**src/rtl/encoder_pkg.sv**
```systemverilog
// Shared definitions for the 4-to-2 arbitrating encoder: request count and FSM state type.
package encoder_pkg;

   localparam int N_REQ = 4;

   typedef enum logic {
      IDLE = 1'b0,
      HOLD = 1'b1
   } state_t;

endpackage

```
**src/rtl/rr_pick4.sv**
```systemverilog
// Combinational selector: scans req upward from ptr (modulo 4) and returns the first set bit.
// With ptr tied to zero this reduces to a lowest-index-wins priority encoder.
module rr_pick4 (
   input  logic [3:0] req,
   input  logic [1:0] ptr,
   output logic [1:0] idx,
   output logic       any
);

   logic       found;
   logic [1:0] pos;

   always_comb begin
      // NOTE: every variable written here gets a default first, so no path can infer a latch.
      idx   = ptr;
      found = 1'b0;
      pos   = ptr;
      for (int k = 0; k < 4; k++) begin
         // Two-bit addition wraps 3 back to 0 without an explicit modulo.
         pos = ptr + 2'(k);
         if (!found && req[pos]) begin
            idx   = pos;
            found = 1'b1;
         end
      end
      any = |req;
   end

endmodule

```
**src/rtl/encoder4x2_arb.sv**
```systemverilog
// Registered 4-to-2 encoder with valid/ready hold. Define ENCODER_RR_EN for round-robin
// selection; otherwise the scan pointer is tied to zero and the lowest set request wins.
module encoder4x2_arb #(
   parameter int N_REQ = encoder_pkg::N_REQ
) (
   input  logic       clk,
   input  logic       reset,
   input  logic       enable,
   input  logic [3:0] req,
   input  logic       ready,
   output logic [1:0] idx,
   output logic       valid
);

   import encoder_pkg::state_t;
   import encoder_pkg::IDLE;
   import encoder_pkg::HOLD;

   if (N_REQ != 4) begin : g_bad_n_req
      $error("encoder4x2_arb supports only N_REQ = 4");
   end

   state_t     state;
   state_t     state_next;
   logic [1:0] ptr;
   logic [1:0] pick_idx;
   logic       pick_any;
   logic       grant;
   logic       handshake;

   rr_pick4 u_pick (
      .req (req),
      .ptr (ptr),
      .idx (pick_idx),
      .any (pick_any)
   );

   // State register
   always_ff @(posedge clk) begin
      // NOTE: sequential state uses non-blocking assignments so every register samples pre-edge values.
      if (reset) state <= IDLE;
      else       state <= state_next;
   end

   // Next-state logic
   always_comb begin
      state_next = state;
      unique case (state)
         IDLE: if (enable && pick_any) state_next = HOLD;
         HOLD: if (ready)              state_next = IDLE;
         default:                      state_next = IDLE;
      endcase
   end

   // Output and strobe decode; enable is deliberately ignored while holding.
   always_comb begin
      valid     = (state == HOLD);
      grant     = (state == IDLE) && enable && pick_any;
      handshake = (state == HOLD) && ready;
   end

   always_ff @(posedge clk) begin
      if (reset)      idx <= 2'b00;
      else if (grant) idx <= pick_idx;
   end

`ifdef ENCODER_RR_EN
   // The winner drops to lowest priority once the consumer has taken it.
   always_ff @(posedge clk) begin
      if (reset)          ptr <= 2'b00;
      else if (handshake) ptr <= idx + 2'd1;
   end
`else
   assign ptr = 2'b00;
`endif

endmodule

```
**config.mk**
```make
export PLATFORM = asap7
export DESIGN_NAME = encoder4x2_arb
export DESIGN_NICKNAME = d
export VERILOG_FILES = /design/src/rtl/encoder_pkg.sv /design/src/rtl/rr_pick4.sv /design/src/rtl/encoder4x2_arb.sv
export SDC_FILE = /design/constraint.sdc
export NUM_CORES = 1
export LEC_CHECK = 0
export BUFFER_PORTS_ARGS = -buffer_cell BUFx4_ASAP7_75t_R
export CORE_AREA = 1 1 5.1 5.3
export CORNER = TC
export CTS_CLUSTER_SIZE = 30
export DETAILED_ROUTE_END_ITERATION = 8
export DIE_AREA = 0 0 6.1 6.3
export SYNTH_ARGS = -nofsm -noshare
export SYNTH_HDL_FRONTEND = slang
export SYNTH_SLANG_ARGS = --single-unit
export TNS_END_PERCENT = 50
```
**constraint.sdc**
```tcl
# times in ps, capacitances in fF
create_clock -name clk -period 170 [get_ports clk]
set_clock_uncertainty 20 [all_clocks]
set_input_delay 25.5 -clock clk [delete_from_list [all_inputs] [get_ports clk]]
set_output_delay 25.5 -clock clk [all_outputs]
set_load 3 [all_outputs]
```
==> metrics list, run 1 <==
- Status: finished with violations
- Failing checks: setup timing
- Global-route wire length before repair: 88 um
* M4 WL: 10 um
- Count of cells along the worst register-to-register path: 4
- For this design the ratio of total power to cell area is 16250 nW/um2.
- Num ports: 11
- WHS Endpoint: idx[0]
* Post-Synthesis Mean Instance Area: 0.1120 um2
* Worst-case register-to-register setup slack: -2 ps
* TritonCTS clock tree: built
- Number of synthesized register bits: 3
* Layout area overhead: 95.27%
- Count of final hold-check violations: 0
- Count of fill cells added during filler insertion: 96
- Instance count of the mapped netlist: 22
- After detailed routing, the number of remaining DRC violations is 0.
- Nets@finish: 46
- The routed design uses 13 um of M3 wire.
- Clock Path Buffers: 2
- Total global routing track utilization: 2.153%
- IR analysis of the VDD net gives a maximum drop of 0.002560 V.
- Initial core utilization: 15.02%
* Routed M2 length: 21 um
- Pin count of the biggest net entering global routing: 6
* Worst Hold Depth: 3
- Number of buffers created by CTS: 3
- Worst Path Required: 125 ps
- Via count of the first global-routing pass: 237
- CTS built an H-tree with a depth of 1.
- Share of the cycle needed by the critical path after routing: 101.6%
* Count of antenna-violating nets left after detailed routing: 0
* Worst slew pin tran: 33.31 ps
- The total overflow left after global routing is 0.
- In this run, post-CTS hold repair placed 0 buffers.
- Sink Count: 3
- After detailed routing, the total wire length is 52 um.
* Final Worst Setup Slack: -2.696 ps
- Clock root cell: BUFx2_ASAP7_75t_R
- For this run, the number of Yosys warnings is 1.
- For this block, the via count after detailed routing is 226.
* Routability congestion estimate: 0.4573
- The pre-antenna-repair detailed-routing pass consisted of 2 iterations.
- For this run, the top clock speed supported by timing is 5791 MHz.
* Die extent in y: 6.300 um
- The worst setup path is captured at an output port.
* Maxcap violations: 0
* Die width: 6.100 um
- Total chip power: 0.07818 mW
* Unrepaired setup endpoints after global routing: yes
- Synthesized area: 2.464 um2
- Capturing point of the worst reg2reg path: idx[0]
- Final cell utilization of the core: 29.33%
* Critical path startpoint category: flip-flop
- Die ar.: 38.43 um2
- The first routing iteration left 5 violations.
- In this run the cell area measured after placement is 4.359 um2.
* Worst setup path class: flip-flop to output port
- Of the synthesized area, sequential elements account for 35.50%.
* Library cells used by synthesis: 14
* Slew headroom: 89.59%
- Count of standard-cell rows: 15
* Maximum fanout encountered on the critical timing path: 2
- Sum of net half-perimeters after detailed placement: 44.10 um
- Clock-pin slew was measured on the worst setup and hold paths at 10 ps.
- For the worst setup path, the data arrival time is 127 ps.
* Setup violation total in the final timing report: 2
* Clk Latency, worst-skew pair: 34 ps
- Core area: 16.40 um2
- Leakage power: 3.872 nW
* Summed area of non-filler cells in the final layout: 4.811 um2
* Share of post-route cells with drive strength above 1: 56.76%
* Highest metal layer with signal wires: M5
- Vias per inst: 3.373
- Min-delay src: reset
* Diode count: 0
- Counting I/O delays and the setup requirement, the final critical path takes 172.7 ps.
* Number of buffers inserted by port buffering: 10
- Detailed-route wire length per cell: 0.7761 um
- The number of nets in the synthesized netlist is 30.
* HP Class: primary input to flip-flop
- Final Slew Violations: 0
- In this run the critical register-to-register path is launched from valid.
- Sum of negative setup slack: -4.829 ps
-- synth_stat cells, drive strengths merged --
cell type	number	area share, %
INV	7	13
DFFHQN	3	36
AND2	2	9.5
OR4	2	8.3
AND4	1	4.1
AO21	1	3.6
AO22	1	5.3
NAND2	1	3.6
OA211	1	4.7
OA21	1	4.1
OAI21	1	4.7
OR2	1	3.6
-- what timing repair did --
| action | 4_1_cts | 5_1_grt |
|---|---|---|
| setup buffers | 1 | 0 |
| endpoints found under the setup margin | 1 | 4 |
| pin swaps | 0 | 2 |
| resized for setup | 2 | 2 |
-- worst max-delay path: stages (launching register included) --
cell and delay (ps):
DFFHQNx1_ASAP7_75t_R 57, INVx2_ASAP7_75t_R 16, BUFx6f_ASAP7_75t_R 19
-- where the power goes --
group          switching, mW  internal [mW]  total, mW
logic                0.00784         0.0120     0.0199
clock network         0.0109         0.0234     0.0343
registers           0.000752         0.0232     0.0240
-- metrics by stage --
stage	std cells	hold slack, ps	setup slack (ps)
3_5_place_dp	62	40.88	0.8231
4_1_cts	67	3.659	-3.698
3_3_place_gp	62	41.14	1.980
5_1_grt	67	3.878	-7.744
2_1_floorplan	22	15.88	3.306
6_report	67	3.485	-2.696
-- logic make-up after synthesis --
family	share of synthesized area, %
buffers and inverters	13.02
AO/OA/AOI/OAI	22.49
flip-flops	35.50
AND/OR/NAND/NOR	28.99
-- routing by layer --
metal,track usage [%],up-vias
M6,0,0
M4,2.867,7
M1,-,101
M3,1.953,16
M7,0,-
M5,2.612,0
M2,3.984,102
-- sequential cells by signal, indices dropped and copies added (netlist names) --
name,count
idx,2
valid,1
-- cells in the final DEF (no fill, tap or decap), types with 2 or more instances in the layout --
master	Yosys	final
DFFHQNx1_ASAP7_75t_R	3	3
OR4x1_ASAP7_75t_R	2	2
INVx1_ASAP7_75t_R	6	6
BUFx4f_ASAP7_75t_R	0	2
BUFx2_ASAP7_75t_R	0	4
BUFx4_ASAP7_75t_R	0	7
-- final cells by class --
| class | count | area [um2] | area share (%) |
|---|---|---|---|
| tap | 30 | 0.8748 | 18.18 |
| timing repair buffer | 11 | 1.181 | 24.55 |
| sequential | 3 | 0.8748 | 18.18 |
| clock buffer | 4 | 0.2916 | 6.061 |
| multi-input combinational | 12 | 1.268 | 26.36 |
| inverter | 7 | 0.3208 | 6.667 |
-- worst max path at each step --
stage	from	to
after floorplan	valid	idx[0]
after global placement	valid	idx[0]
after detailed placement	valid	idx[0]
after CTS	valid	valid
after global routing	valid	valid
final	valid	valid
(Power assumes the default switching activity.)
==> inputs of run 2 (changes only) <==
Settings changed: CAP_MARGIN from default to 15, PLACE_DENSITY from default to 0.37.
==> metrics list, run 2 (synthesis gave the netlist of run 1 again) <==
- Flip-flop count of the largest register after layout: 2 (unchanged)
* Maximum fanout encountered on the critical timing path: 2 (unchanged)
- Sum of net half-perimeters after detailed placement: 52.10 um (+18%)
* Global-route wire length before repair: 101 um (+15%)
- Detailed-route wire length per cell: 0.8507 um (+9.6%)
- Vias per inst: 3.567 (+5.8%)
* Capturing point of the worst reg2reg path: idx[0]
- Share of post-route cells with drive strength above 1: 59.46% (+2.7 points)
- The final setup violation count was 1 (-1).
- Ranked by flip-flop count, first place goes to idx.
- Routability congestion estimate: 0.4573 (unchanged)
- The leakage dissipation was 4.013 nW (+3.7%).
- The total of fill cells in the finished design was 87 (-9.4%).
- The path class of the tightest hold or removal check is primary input to flip-flop.
- WHS Endpoint: idx[0]
* Post-placement setup slack: -1.691 ps (-2.514 ps)
* RR Startpoint: valid
* Nets@finish: 46 (unchanged)
- Via count of the first global-routing pass: 288 (+22%)
- Clock Path Buffers: 2 (unchanged)
- H-tree lvl count: 1 (unchanged)
* Clock root cell: BUFx2_ASAP7_75t_R
* Maxcap violations: 0 (unchanged)
- The post-route DRC violation count is 0 (unchanged).
* Total global routing track utilization: 2.424% (+0.27 points)
- The arrival time at the worst endpoint was 128 ps (about the same).
* Failing checks: setup timing
- Layout area overhead: 97.04%
- Critical Path End Type: output port
- TritonCTS clock tree: built
- Leaving out fill and tap cells, the most frequent cell in the layout is BUFx4_ASAP7_75t_R.
* Worst-case register-to-register setup slack: 0.2 ps (+2 ps)
* Total power divided by cell area: 16240 nW/um2 (about the same)
- Num ports: 11 (unchanged)
- The placeable core region was 16.40 um2 (unchanged).
- The final antenna-violating net count is 0 (unchanged).
* Total congestion overflow: 0 (unchanged)
- Count of placed standard cells including taps: 62 (unchanged)
* Leading cell types in the layout, fill and taps excluded: 7 x BUFx4_ASAP7_75t_R, 6 x INVx1_ASAP7_75t_R, 4 x BUFx2_ASAP7_75t_R
- Critical path startpoint category: flip-flop
* Aggregate routed wire length: 57 um (+9.6%)
* Final Slew Violations: 0 (unchanged)
* Total chip power: 0.07883 mW (+0.83%)
- The total count of hold-check failures in the final report is 0 (unchanged).
- The final period utilization was 102.2% (+0.62 points).
- Diode count: 0 (unchanged)
- The count of TritonRoute iterations in the first routing pass came to 1 (-1).
- Sum of negative setup slack: -3.757 ps (+1.071 ps)
- The normalized max-slew margin is 88.76% (-0.83 points).
* Unrepaired setup endpoints after global routing: yes
- The overall die width is 6.100 um (unchanged).
* Worst Path Required: 125 ps (about the same)
- Worst-path clk slew: 9 ps (about the same)
- Number of buffers inserted by port buffering: 10 (unchanged)
- Worst slew pin tran: 35.97 ps (+2.663 ps)
- The DRC violation total after the first TritonRoute iteration is 0 (-5).
- Sink Count: 3 (unchanged)
- The hold path depth is 3 (unchanged).
* Min-delay src: reset
* Die ar.: 38.43 um2 (unchanged)
* Count of standard-cell rows: 15 (unchanged)
- The die outline height was 6.300 um (unchanged).
- The filler-free cell count of the finished design is 67 (unchanged).
- Worst setup path class: flip-flop to output port
- Clock period minus final worst setup slack: 173.8 ps (+1.061 ps)
* Status: finished with violations
* Initial core utilization: 15.02% (unchanged)
* Final Worst Setup Slack: -3.757 ps (-1.061 ps)
- The maximum clock frequency is 5755 MHz (-0.61%).
- Total vias in the final route: 239 (+5.8%)
* Number of buffers created by CTS: 3 (unchanged)
- The count of cells along the worst register-to-register path came to 4 (unchanged).
- Pin count of the biggest net entering global routing: 6 (unchanged)
* Quantity of hold-fixing buffers added after cts: 0 (unchanged)
- Max rail drop VDD: 0.002719 V (+6.2%)
- The insertion delay to the later sink of the worst-skew pair is 34 ps (about the same).
==> run 2: cell count changes in the layout (fill, tap and decap cells not counted) <==
cell and delta:
BUFx4f_ASAP7_75t_R -1, BUFx6f_ASAP7_75t_R +1, AO22x1_ASAP7_75t_R -1, AO22x2_ASAP7_75t_R +1
==> run 2: stage by stage <==
| stage | hold WS [ps] | instance area [um2] | utilization (%) |
|---|---|---|---|
| after detailed placement | 41.36 | 4.359 | 26.58 |
| after CTS | 3.935 | 4.797 | 29.24 |
| after global routing | 3.834 | 4.855 | 29.60 |
| after floorplan | 15.88 | 2.464 | - |
| final | 3.930 | 4.855 | 29.60 |
| after global placement | 41.40 | 4.359 | 26.58 |
==> run 2: what timing repair did <==
| action | in CTS | in global routing |
|---|---|---|
| setup buffers | 1 | 0 |
| setup endpoints to repair | 2 | 5 |
| resized for setup | 3 | 3 |
| pin swaps | 0 | 1 |
==> run 2: worst max-delay path by stage <==
stage                      from     end  cells past startpoint
final                     valid   valid                      2
after global routing      valid   valid                      2
after CTS                 valid   valid                      2
after detailed placement  valid  idx[0]                      3
after global placement    valid  idx[0]                      3
after floorplan           valid  idx[0]                      3
==> run 2: layer usage <==
layer,share of wire [%],GRT usage (%),routed length (um),vias to the layer above
M1,-,-,-,101
M2,23,2.559,13,107
M3,47,4.231,27,16
M4,5.3,1.032,3,15
M5,21,4.353,12,0
M6,0,0,0,0
M7,0,0,0,-
==> run 2: layout make-up <==
type | count | area (um2) | share of cell area (%)
Multi-Input combinational cell | 12 | 1.283 | 26.43
Timing Repair Buffer | 11 | 1.210 | 24.92
Sequential cell | 3 | 0.8748 | 18.02
Tap cell | 30 | 0.8748 | 18.02
Inverter | 7 | 0.3208 | 6.607
Clock buffer | 4 | 0.2916 | 6.006
==> run 2: worst max-delay path: stages, from the launching register on <==
cell and delay, ps:
DFFHQNx1_ASAP7_75t_R 59, INVx2_ASAP7_75t_R 15, BUFx6f_ASAP7_75t_R 19
==> run 2: power breakdown <==
part | internal [mW] | switching (mW) | total [mW]
Combinational | 0.0126 | 0.00805 | 0.0207
Clock | 0.0234 | 0.0106 | 0.0340
Sequential | 0.0232 | 0.000852 | 0.0241
==> inputs of run 3 (changes only) <==
Settings changed: HOLD_SLACK_MARGIN from default to 2.0, REMOVE_ABC_BUFFERS from default to 1.
Clock period 170 ps to 140 ps, I/O delays scaled along.
==> metrics list, run 3 (synthesis gave the netlist of run 1 again) <==
- The run finished, with violations left.
- Die extent in y: 6.300 um (unchanged)
- The final setup violation count was 6 (+5).
* Core area: 16.40 um2 (unchanged)
- The clock edge transition at the registers on the reported setup and hold paths came to 10 ps (about the same).
- Detailed-route DRC error count: 0 (unchanged)
- Count of placed standard cells including taps: 64 (+3.2%)
- The count of TritonRoute iterations in the first routing pass came to 2 (+1).
- Cell family with most CP delay: flip-flops
* Diode count: 0 (unchanged)
* Leading cell types in the layout, fill and taps excluded: 7 x BUFx4_ASAP7_75t_R, 5 x INVx1_ASAP7_75t_R, 5 x BUFx2_ASAP7_75t_R
- Nets@finish: 49 (+6.5%)
* Share of post-route cells with drive strength above 1: 62.50% (+3.0 points)
- Initial core utilization: 15.02% (unchanged)
- The arrival time at the worst endpoint is 170 ps (+42 ps).
- RR Startpoint: valid
* Min-delay src: reset
* Vias per inst: 3.629 (+1.7%)
* Flip-flop count of the largest register after layout: 2 (unchanged)
- Final cell utilization of the core: 31.29% (+1.7 points)
- Total vias in the final route: 254 (+6.3%)
- Most common library cell in the layout ignoring fill and taps: BUFx4_ASAP7_75t_R
* Worst Path Required: 141 ps (+17 ps)
- The final antenna-violating net count is 0 (unchanged).
- The final max-slew violation count was 0 (unchanged).
* Register ranked first by flip-flop count: idx
- The least setup slack across all paths after layout was -28.82 ps (-25.06 ps).
- The checks that failed: setup timing.
- TritonCTS clock tree: built
- Count of standard-cell rows: 15 (unchanged)
- The number of buffer and inverter stages on the critical path is 2 (unchanged).
- Pin count of the biggest net entering global routing: 6 (unchanged)
- Maximum fanout encountered on the critical timing path: 2 (unchanged)
- The number of clock buffers inserted by TritonCTS came to 3 (unchanged).
- The post-detailed-route wirelength per cell came to 0.8286 um (-2.6%).
- Slowest cell on the critical path: DFFHQNx1_ASAP7_75t_R
- The DRC violation total after the first TritonRoute iteration came to 5 (+5).
- Critical Path End Type: flip-flop
* Maxcap violations: 0 (unchanged)
- Post-route worst hold slack: 15.13 ps (+11.20 ps)
* Die width: 6.100 um (unchanged)
* Total congestion overflow: 0 (unchanged)
- H-tree lvl count: 1 (unchanged)
- Based on the critical path, the design can be clocked at up to 5923 MHz.
- Routability congestion estimate: 0.4599 (+0.57%)
- The total routing usage reported by global routing was 2.538% (+0.11 points).
* Sum of negative setup slack: -141.4 ps (-137.6 ps)
* Clock Path Buffers: 2 (unchanged)
- Subtracting the final worst setup slack from the clock period gives 168.8 ps.
- STA classifies the critical path startpoint as a flip-flop.
- Unrepaired setup endpoints after global routing: yes
* Post-placement setup slack: -29.99 ps (-28.30 ps)
- The global-route wire length before repair was 106 um (+5.0%).
- CP startpoint: valid
* Num ports: 11 (unchanged)
- Aggregate routed wire length: 58 um (+1.8%)
- The highest cell delay on the worst timing path came to 57 ps (-2 ps).
- The total non-filler cell area in the finished layout came to 5.132 um2 (+5.7%).
- Dividing the final minimum period by the clock period gives 120.6%.
- Total power divided by cell area: 19100 nW/um2 (+18%)
- Post-route non-filler standard cell count: 70 (+4.5%)
- The number of global-route vias before repair is 285 (-1.0%).
- The sink count of the clock tree is 3 (unchanged).
* Layout area overhead: 108.3%
- The half-perimeter wire length after placement came to 51.50 um (-1.2%).
- Clock root cell: BUFx2_ASAP7_75t_R
- Cell breakdown of the critical path: INVx2 -> BUFx3 -> OR4x1 -> AND4x1
- The post-layout total power came to 0.09804 mW (+24%).
- Clk Latency, worst-skew pair: 34 ps (about the same)
* HP Class: primary input to flip-flop
- The leakage dissipation came to 4.384 nW (+9.2%).
- The count of input and output buffers was 10 (unchanged).
* Die ar.: 38.43 um2 (unchanged)
- The slew at the pin closest to its max-slew limit was 33.25 ps (-2.718 ps).
* Instance area after placement: 4.534 um2 (+4.0%)
- The worst setup path is of the flip-flop to flip-flop kind.
* Count of final hold-check violations: 0 (unchanged)
- Max rail drop VDD: 0.002753 V (+1.2%)
- Slew headroom: 89.61% (+0.85 points)
run 3: metal layers:
layer	vias to the layer above	GRT usage (%)	wire, um
M7	-	0	0
M6	0	0	0
M5	0	4.788	14
M4	13	0.4587	1
M3	14	4.638	28
M2	120	2.761	13
M1	107	-	-
run 3: where the power goes:
group	switching [mW]	internal, mW
clock	0.0134	0.0284
sequential	0.00109	0.0282
combinational	0.0101	0.0169
total	0.0246	0.0735
run 3: layout make-up:
cell class	instances	area, um2
clock buffer	4	0.2916
inverter	7	0.3353
fill	84	11.27
sequential	3	0.8748
timing repair buffer	14	1.487
tap	30	0.8748
multi-input combinational	12	1.268
run 3: worst min-delay path: cells and delay by family:
family,cells,cell delay [ps]
simple gates,1,16
buf+inv,3,44
run 3: worst paths after layout:
path                            endpoint  slack, ps  depth (start not counted)
worst max-delay path              idx[0]        -29                          4
worst max register to register    idx[0]        -29                          4
worst min register to register    idx[1]         59                          2
worst min-delay path              idx[0]         15                          4
run 3: timing repair:
item	4_1_cts	5_1_grt
endpoints found under the hold margin	1	0
endpoints found under the setup margin	6	6
hold buffers	1	0
resized for setup	5	2
gates cloned	0	0
pin swaps	0	1
setup buffers	1	0
